### config.mk
export PLATFORM = asap7
export DESIGN_NAME = traffic_phase_arbiter_flat
export DESIGN_NICKNAME = d
export VERILOG_FILES = /design/src/rtl/traffic_phase_arbiter_if.sv /design/src/rtl/traffic_phase_arbiter.sv /design/src/flat_wrapper.sv
export SDC_FILE = /design/constraint.sdc
export NUM_CORES = 1
export LEC_CHECK = 0
export ABC_AREA = 1
export BUFFER_PORTS_ARGS = -buffer_cell BUFx4_ASAP7_75t_R
export CAP_MARGIN = 5
export CELL_PAD_IN_SITES_DETAIL_PLACEMENT = 1
export CELL_PAD_IN_SITES_GLOBAL_PLACEMENT = 2
export CORE_ASPECT_RATIO = 1.1
export CORE_MARGIN = 2
export CORE_UTILIZATION = 35
export CORNER = TC
export CTS_CLUSTER_SIZE = 14
export DETAILED_ROUTE_END_ITERATION = 6
export GPL_ROUTABILITY_DRIVEN = 0
export PLACE_DENSITY = 0.81
export SLEW_MARGIN = 20
export SYNTH_ARGS = -nofsm -noshare
export SYNTH_HDL_FRONTEND = slang
export SYNTH_SLANG_ARGS = --single-unit
### constraint.sdc
# times in ps, capacitances in fF
create_clock -name clk -period 320 [get_ports clk]
set_clock_uncertainty 20 [all_clocks]
set_input_delay 64 -clock clk [delete_from_list [all_inputs] [get_ports clk]]
set_output_delay 64 -clock clk [all_outputs]
set_load 1 [all_outputs]
### src/rtl/traffic_phase_arbiter_if.sv
// Bundles the junction request inputs and the lamp/status outputs of traffic_phase_arbiter.
// The arbiter connects through the slave modport; the driving side uses master.
interface traffic_phase_arbiter_if;
   logic       enable;
   logic [3:0] req;
   logic [2:0] road1_out;
   logic [2:0] road2_out;
   logic [2:0] road3_out;
   logic [2:0] ped;
   logic [1:0] grant;
   logic       busy;
   logic [3:0] pend;

   modport slave (
      input  enable, req,
      output road1_out, road2_out, road3_out, ped, grant, busy, pend
   );

   modport master (
      output enable, req,
      input  road1_out, road2_out, road3_out, ped, grant, busy, pend
   );
endinterface

### src/rtl/traffic_phase_arbiter.sv
// Round-robin phase scheduler for a 3-road + pedestrian junction.
// Each granted phase runs GREEN -> YELLOW -> ALL_RED; lamps are a Moore decode of state and grant.
module traffic_phase_arbiter #(
   parameter int unsigned TMR_W       = 6,
   parameter int unsigned GREEN_TIME  = 10,
   parameter int unsigned MAX_GREEN   = 20,
   parameter int unsigned YELLOW_TIME = 2,
   parameter int unsigned ALLRED_TIME = 1
) (
   input logic                  clk,
   input logic                  rst,
   traffic_phase_arbiter_if.slave bus
);

   localparam logic [2:0] LampRed = 3'b001;
   localparam logic [2:0] LampYel = 3'b010;
   localparam logic [2:0] LampGrn = 3'b100;

   localparam logic [TMR_W-1:0] GreenLast  = TMR_W'(GREEN_TIME - 1);
   localparam logic [TMR_W-1:0] MaxGrnLast = TMR_W'(MAX_GREEN - 1);
   localparam logic [TMR_W-1:0] YellowLast = TMR_W'(YELLOW_TIME - 1);
   localparam logic [TMR_W-1:0] AllRedLast = TMR_W'(ALLRED_TIME - 1);

   typedef enum logic [1:0] {StIdle, StAllRed, StGreen, StYellow} state_e;

   state_e           state_q, state_d;
   logic [TMR_W-1:0] timer_q, timer_d;
   logic [1:0]       grant_q, grant_d;
   logic [1:0]       ptr_q, ptr_d;
   logic [3:0]       pend_q, pend_d;

   logic [1:0] pick;
   logic [1:0] cand;
   logic       pick_found;
   logic [3:0] others_pend;
   logic       extend;

   always_ff @(posedge clk) begin
      if (rst) begin
         state_q <= StIdle;
         timer_q <= '0;
         grant_q <= 2'd0;
         ptr_q   <= 2'd3;
         pend_q  <= 4'b0000;
      end else begin
         state_q <= state_d;
         timer_q <= timer_d;
         grant_q <= grant_d;
         ptr_q   <= ptr_d;
         pend_q  <= pend_d;
      end
   end

   // First pending phase after the last one served, wrapping modulo 4.
   always_comb begin
      pick       = ptr_q;
      cand       = ptr_q;
      pick_found = 1'b0;
      for (int i = 1; i <= 4; i++) begin
         cand = ptr_q + 2'(i);
         if (!pick_found && pend_q[cand]) begin
            pick       = cand;
            pick_found = 1'b1;
         end
      end
   end

   assign others_pend = pend_q & ~(4'b0001 << grant_q);
   assign extend      = bus.req[grant_q] && (others_pend == 4'b0000) && bus.enable &&
                        (timer_q < MaxGrnLast);

   always_comb begin
      state_d = state_q;
      timer_d = timer_q;
      grant_d = grant_q;
      ptr_d   = ptr_q;
      pend_d  = pend_q | bus.req;
      unique case (state_q)
         StIdle: begin
            timer_d = '0;
            if (bus.enable) state_d = StAllRed;
         end
         StAllRed: begin
            if (timer_q >= AllRedLast) begin
               if (!bus.enable) begin
                  state_d = StIdle;
                  timer_d = '0;
               end else if (pend_q != 4'b0000) begin
                  state_d      = StGreen;
                  timer_d      = '0;
                  grant_d      = pick;
                  ptr_d        = pick;
                  // A request arriving on the grant cycle is absorbed by this grant.
                  pend_d[pick] = 1'b0;
               end
            end else begin
               timer_d = timer_q + TMR_W'(1);
            end
         end
         StGreen: begin
            if (timer_q >= GreenLast && !extend) begin
               state_d = StYellow;
               timer_d = '0;
            end else begin
               timer_d = timer_q + TMR_W'(1);
            end
         end
         StYellow: begin
            if (timer_q >= YellowLast) begin
               state_d = StAllRed;
               timer_d = '0;
            end else begin
               timer_d = timer_q + TMR_W'(1);
            end
         end
         default: state_d = StIdle;
      endcase
   end

   logic [2:0] lamp [4];

   always_comb begin
      for (int i = 0; i < 4; i++) begin
         lamp[i] = LampRed;
         if (grant_q == 2'(i)) begin
            if (state_q == StGreen)  lamp[i] = LampGrn;
            if (state_q == StYellow) lamp[i] = LampYel;
         end
      end
   end

   assign bus.road1_out = lamp[0];
   assign bus.road2_out = lamp[1];
   assign bus.road3_out = lamp[2];
   assign bus.ped       = lamp[3];
   assign bus.grant     = (state_q == StGreen || state_q == StYellow) ? grant_q : 2'd0;
   assign bus.busy      = (state_q != StIdle);
   assign bus.pend      = pend_q;

endmodule

### src/flat_wrapper.sv
// flat-port wrapper written by rule: the top's interface ports become plain ports
module traffic_phase_arbiter_flat 
#(
   parameter int unsigned TMR_W       = 6,
   parameter int unsigned GREEN_TIME  = 10,
   parameter int unsigned MAX_GREEN   = 20,
   parameter int unsigned YELLOW_TIME = 2,
   parameter int unsigned ALLRED_TIME = 1
)
  (clk, rst, bus_enable, bus_req, bus_road1_out, bus_road2_out, bus_road3_out, bus_ped, bus_grant, bus_busy, bus_pend);
  traffic_phase_arbiter_if bus_i ();
  input logic clk;
  input logic rst;
  input wire logic [$bits(bus_i.enable)-1:0] bus_enable;
  input wire logic [$bits(bus_i.req)-1:0] bus_req;
  output wire logic [$bits(bus_i.road1_out)-1:0] bus_road1_out;
  output wire logic [$bits(bus_i.road2_out)-1:0] bus_road2_out;
  output wire logic [$bits(bus_i.road3_out)-1:0] bus_road3_out;
  output wire logic [$bits(bus_i.ped)-1:0] bus_ped;
  output wire logic [$bits(bus_i.grant)-1:0] bus_grant;
  output wire logic [$bits(bus_i.busy)-1:0] bus_busy;
  output wire logic [$bits(bus_i.pend)-1:0] bus_pend;
  assign bus_i.enable = bus_enable;
  assign bus_i.req = bus_req;
  assign bus_road1_out = bus_i.road1_out;
  assign bus_road2_out = bus_i.road2_out;
  assign bus_road3_out = bus_i.road3_out;
  assign bus_ped = bus_i.ped;
  assign bus_grant = bus_i.grant;
  assign bus_busy = bus_i.busy;
  assign bus_pend = bus_i.pend;
  traffic_phase_arbiter #(.TMR_W(TMR_W), .GREEN_TIME(GREEN_TIME), .MAX_GREEN(MAX_GREEN), .YELLOW_TIME(YELLOW_TIME), .ALLRED_TIME(ALLRED_TIME)) u_core (.clk(clk), .rst(rst), .bus(bus_i));
endmodule
==> results of run 1 <==
==> placed cells by master, fill, tap and decap left out, drive strengths merged <==
master | netlist | final
NOR3 | 2 | 2
OR3 | 2 | 2
AOI211 | 1 | 1
INV | 21 | 21
AND3 | 2 | 2
NOR2 | 27 | 27
AO21 | 10 | 10
DFFHQN | 15 | 15
OR4 | 1 | 1
OA21 | 2 | 2
NAND2 | 21 | 21
NAND3 | 3 | 3
AOI21 | 16 | 16
AND2 | 9 | 9
XOR2 | 2 | 2
OAI21 | 11 | 11
OR2 | 4 | 4
AO22 | 3 | 3
BUF | 5 | 40
==> worst max-delay path: stages, from the launching register on <==
cell and delay (ps):
DFFHQNx2 83, INVx8 17, NOR2x1 22, INVx2 19, NOR2x1 12, BUFx4 28
==> through the flow <==
step	power [uW]	worst slack, ps	utilization (%)	instance area (um2)	std cells
3_3_place_gp	246	30.0	44.5	22.3	235
3_5_place_dp	249	25.0	44.5	22.3	235
6_report	289	11.8	46.6	23.3	246
5_1_grt	302	1.71	46.6	23.3	246
2_1_floorplan	230	58.1	-	18.6	157
4_1_cts	283	0.259	45.7	22.9	242
==> sequential cells by signal (all words and copies together) (netlist names) <==
name / count
u_core.ptr_q: 2
u_core.bus.pend: 4
u_core.grant_q: 2
u_core.state_q: 2
u_core.timer_q: 5
==> layout make-up <==
class | count | area, um2
fill | 348 | 26.7
clock buffer | 4 | 0.292
inverter | 21 | 1.22
multi-input combinational | 116 | 12.2
timing repair buffer | 36 | 3.57
tap | 54 | 1.57
sequential | 15 | 4.42
==> repair_timing <==
action	CTS	global route
pin swaps	0	1
setup buffers	3	4
endpoints found under the setup margin	10	5
gates resized for setup	3	3
==> power by group <==
| part | total, uW | internal, uW | switching (uW) |
|---|---|---|---|
| Clock | 31.6 | 12.8 | 18.9 |
| Sequential | 90.8 | 73.2 | 17.6 |
| Combinational | 166 | 72.1 | 94.2 |
| Total | 289 | 158 | 131 |
==> path summary, 6_finish.rpt <==
path	start	to	slack (ps)
worst max-delay path	u_core.state_q[0]	bus_road1_out[2]	12
worst min-delay path	rst	u_core.timer_q[0]	24
worst max register to register	u_core.grant_q[0]	u_core.state_q[0]	30
worst min register to register	u_core.timer_q[1]	u_core.timer_q[1]	53
==> cells by family after synthesis <==
group / after synthesis / share of synthesized area [%]
compound gates: 43 / 25.7
buf+inv: 26 / 11.1
xor+xnor: 2 / 1.72
flops: 15 / 23.5
simple gates: 71 / 38.0
==> routing by layer <==
metal	wire length, um	global-route usage (%)
M3	207	8.76
M6	0	0
M4	18	1.05
M7	0	0
M2	185	9.29
M5	15	1.19
==> impl_results.md, run 1 <==
- Hold-fix buffers, CTS: 0
- Mapped Avg Cell Area: approximately 0.12 um2
- GRT Residual Overflow: 0
- Largest net degree at the start of global routing: 13
- Max FO, Critical Path: 5
- Post-Syn Area: 18.6 um2
- Drt pass-1 iters: 4
- Total of max-cap violations: 0
- GRT Total Usage: 4.23%
- DPL Wire Length: 369 um
- Area growth from synthesis to layout: 24.9%
- Initial Util: a little under two fifths
- Top-area cell type share of the netlist area: 23.5%
- Post-synthesis sequential area ratio: 23.5%
- Crit path DAT: 224 ps
- Routed WL per cell: 1.74 um
- CP startpoint kind: flop
- Ports: 26
- Gate Count Post-Synth: 157
- Die W: 11.0 um
- Worst setup EP type: output pin
- Share of cells above drive strength 1: between 30% and 40%
- Path depth of the worst reg2reg path: 9
- CTS Sinks: 15
- Synth cell count leaders: NOR2x1, NAND2x1, AOI21x1, DFFHQNx1, INVx1
- Initial DRC count: 28
- Max Clock Freq: 3240 MHz
- Hold depth: 2
- First-pass GRT wire length: 701 um
- Clock Latency Late Sink: 45 ps
- CP required: 236 ps
- Routed Antenna Nets: 0
- Post-synth top area cell: DFFHQNx1
- Worst min-delay path class: input pin to flop
- Asr flop ratio synth: 0%
- Via density per instance: 5.41
- Bufs on Longest Clock Path: 2
- Actual slew at the worst max-slew pin: around 72 ps
- Final hold viol count: 0
- Setup TNS: 0 ps
- Worst Hold Slack: roughly 24 ps
- Total CTS buffers: 3
- Slew headroom: between 70 and 80%
- Clock transition at path regs: roughly 28 ps
- Outcome: complete, no violations
- Most numerous cell in the Yosys netlist: NOR2x1
- Top FF cell, synth: DFFHQNx1
- Post-synthesis cell type count: 30
- Ant. Diodes: 0
- Die height: between 10 and 15 um
- Root Buffer: BUFx2
- Min cycle time layout: 308 ps
- Die area: 128 um2
- Unrepaired setup endpoints after global routing: false
- CTS H-tree lvls: 1
- Final net count: 200
- Peak supply drop: between 1500 and 2000 uV
- Setup violations, final: 0
- Leakage: roughly 0.022 uW
- FF+latch count, synth: 15
- CTS tree: built
- Final worst-path cycle share: between 90 and 100%
- Syn Nets: 164
- PortBufs: 25
- Setup CP Type: flop to output pin
- Vias in the first global route: 1381
- Row count: 27
- Core area: 50.0 um2
- Cell Pwr Density: approximately 12000 nW/um2
- Max-slew violation total from the final report: 0
- WL final: 427 um
- YS warnings: 1
- Area contributors post-synth: DFFHQNx1, NOR2x1, AOI21x1
- Via Count: 1330
- DRC viols: 0
(Power assumes the default switching activity.)
==> run 2: changes to the inputs <==
- CAP_MARGIN: 5 -> 20
- REMOVE_ABC_BUFFERS: not set -> 1
==> run 2 against run 1 <==
  * Sequential share of layout area is 0.38 points higher
  * First-iteration DRC count is 75% lower
  * Register-to-register slack better by 4 ps
  * Combinational power is 5% lower
==> impl_results.md, run 2 (synthesis gave the netlist of run 1 again) <==
- Outcome: complete, no violations
- Core area: about 50 um2
- Most flop-heavy register: u_core.timer_q
- Area growth from synthesis to layout: 22.4%
- CP required: about 240 ps
- Max FO, Critical Path: 5
- CP Cell Sequence: BUFx3, OR2x4, NOR2x1, BUFx4
- Largest net degree at the start of global routing: 13
- Leakage: 0.0211 uW
- DPL Wire Length: about 370 um
- Sw frac: 45.6%
- Via density per instance: 5.48
- P_int: 153 uW
- Final hold viol count: 0
- Final Util: between 40 and 50%
- CTS tree: built
- Final worst-path cycle share: 97.5%
- Worst min-delay path class: input pin to flop
- Critical Path Max Stage Delay: 81 ps
- Die height: around 12 um
- Setup violations, final: 0
- DRC viols: 0
- Setup CP Type: flop to output pin
- Root Buffer: BUFx2
- Actual slew at the worst max-slew pin: 73.2 ps
- Psw: about 130 uW
- Min cycle time layout: approximately 310 ps
- Worst setup EP type: output pin
- Clock transition at path regs: 28 ps
- Total CTS buffers: 3
- Crit path DAT: 228 ps
- First-pass GRT wire length: roughly 690 um
- GRT Total Usage: 4.21%
- Ports: 26
- CP max-delay cell: DFFHQNx2
- Via Count: 1321
- Routed Antenna Nets: 0
- Commonest non-fill, non-tap cell in the layout: BUFx4
- Bufs on Longest Clock Path: 2
- Initial Util: a little under two fifths
- PortBufs: 25
- Power share of the combinational group: 56.3%
- WL final: between 400 and 500 um
- Row count: 27
- Max FFs per register: 5
- Peak supply drop: 2320 uV
- Total of max-cap violations: 0
- Flop pwr share: 32.6%
- Bufs and invs on worst path: 2
- Most frequent cells in the layout: BUFx4, NOR2x1, NAND2x1, AOI21x1, INVx1
- Routed WL per cell: 1.76 um
- Vias in the first global route: roughly 1400
- Die area: approximately 130 um2
- Final net count: 195
- Drt pass-1 iters: 2
- Max Clock Freq: 3200 MHz
- GRT Residual Overflow: 0
- Clock Latency Late Sink: between 40 and 50 ps
- R2R setup slack: 34 ps
- Placed Instance Area: 22.3 um2
- Slew headroom: between 70 and 80%
- CTS H-tree lvls: 1
- CTS Sinks: 15
- Ant. Diodes: 0
- Total power: 281 uW
- Critical path's top delay family: flip-flops
- Final Cell Area: 22.8 um2
- Hold-fix buffers, CTS: 0
- CP startpoint kind: flop
- Die W: 11.0 um
- Initial DRC count: 7
- Clock power share: 11.1%
- Share of cells above drive strength 1: 36.4%
- Cell Pwr Density: between 10000 and 15000 nW/um2
- Max-slew violation total from the final report: 0
==> run 2: changes by cell type in the layout (fill, tap and decap cells not counted) <==
cell and change:
BUFx3 -5, INVx1 +1, INVx2 -1
==> run 2: area by class of cell <==
type                            count  area (um2)
Fill cell                         355        27.2
Multi-Input combinational cell    116        12.2
Tap cell                           54        1.57
Sequential cell                    15        4.42
Inverter                           21        1.21
Clock buffer                        4       0.292
Timing Repair Buffer               31        3.13
==> run 2: path summary, 6_finish.rpt <==
kind                      start                 to  depth (start not counted)
max           u_core.state_q[0]   bus_road1_out[1]                          4
min                         rst  u_core.timer_q[3]                          2
max reg2reg  u_core.bus.pend[1]  u_core.grant_q[1]                          7
min reg2reg   u_core.timer_q[2]  u_core.timer_q[2]                          2
==> run 2: what timing repair did <==
item | 4_1_cts | 5_1_grt
setup buffers | 1 | 1
gates resized for setup | 1 | 2
endpoints found under the setup margin | 7 | 7
hold endpoints to repair | 0 | 0
pin swaps | 0 | 0
==> run 2: power by group through the flow <==
stage	Sequential, uW	Clock [uW]	Combinational (uW)
2_1_floorplan	98.2	0	110
3_3_place_gp	94.3	0	152
3_5_place_dp	94.6	0	155
4_1_cts	91.5	32.0	157
5_1_grt	92.6	34.0	167
6_report	91.4	31.1	158
==> run 2: routing by layer <==
layer  wire length [um]  GRT usage, %  part of all wire (%)
M5                   14          1.58                   3.3
M4                   22          1.15                   5.2
M7                    0             0                     0
M2                  179          8.91                    42
M3                  208          8.69                    49
M6                    0             0                     0
==> run 2: per-stage QoR <==
stage / std cells / hold WS, ps / setup slack (ps) / setup TNS, ps
floorplan: 152 / 38.7 / 17.8 / 0
finish: 241 / 22.9 / 7.87 / 0
CTS: 240 / 22.0 / 0.303 / 0
detailed placement: 235 / 53.8 / 28.8 / 0
global placement: 235 / 51.6 / 33.1 / 0
global route: 241 / 20.4 / -0.367 / -0.367
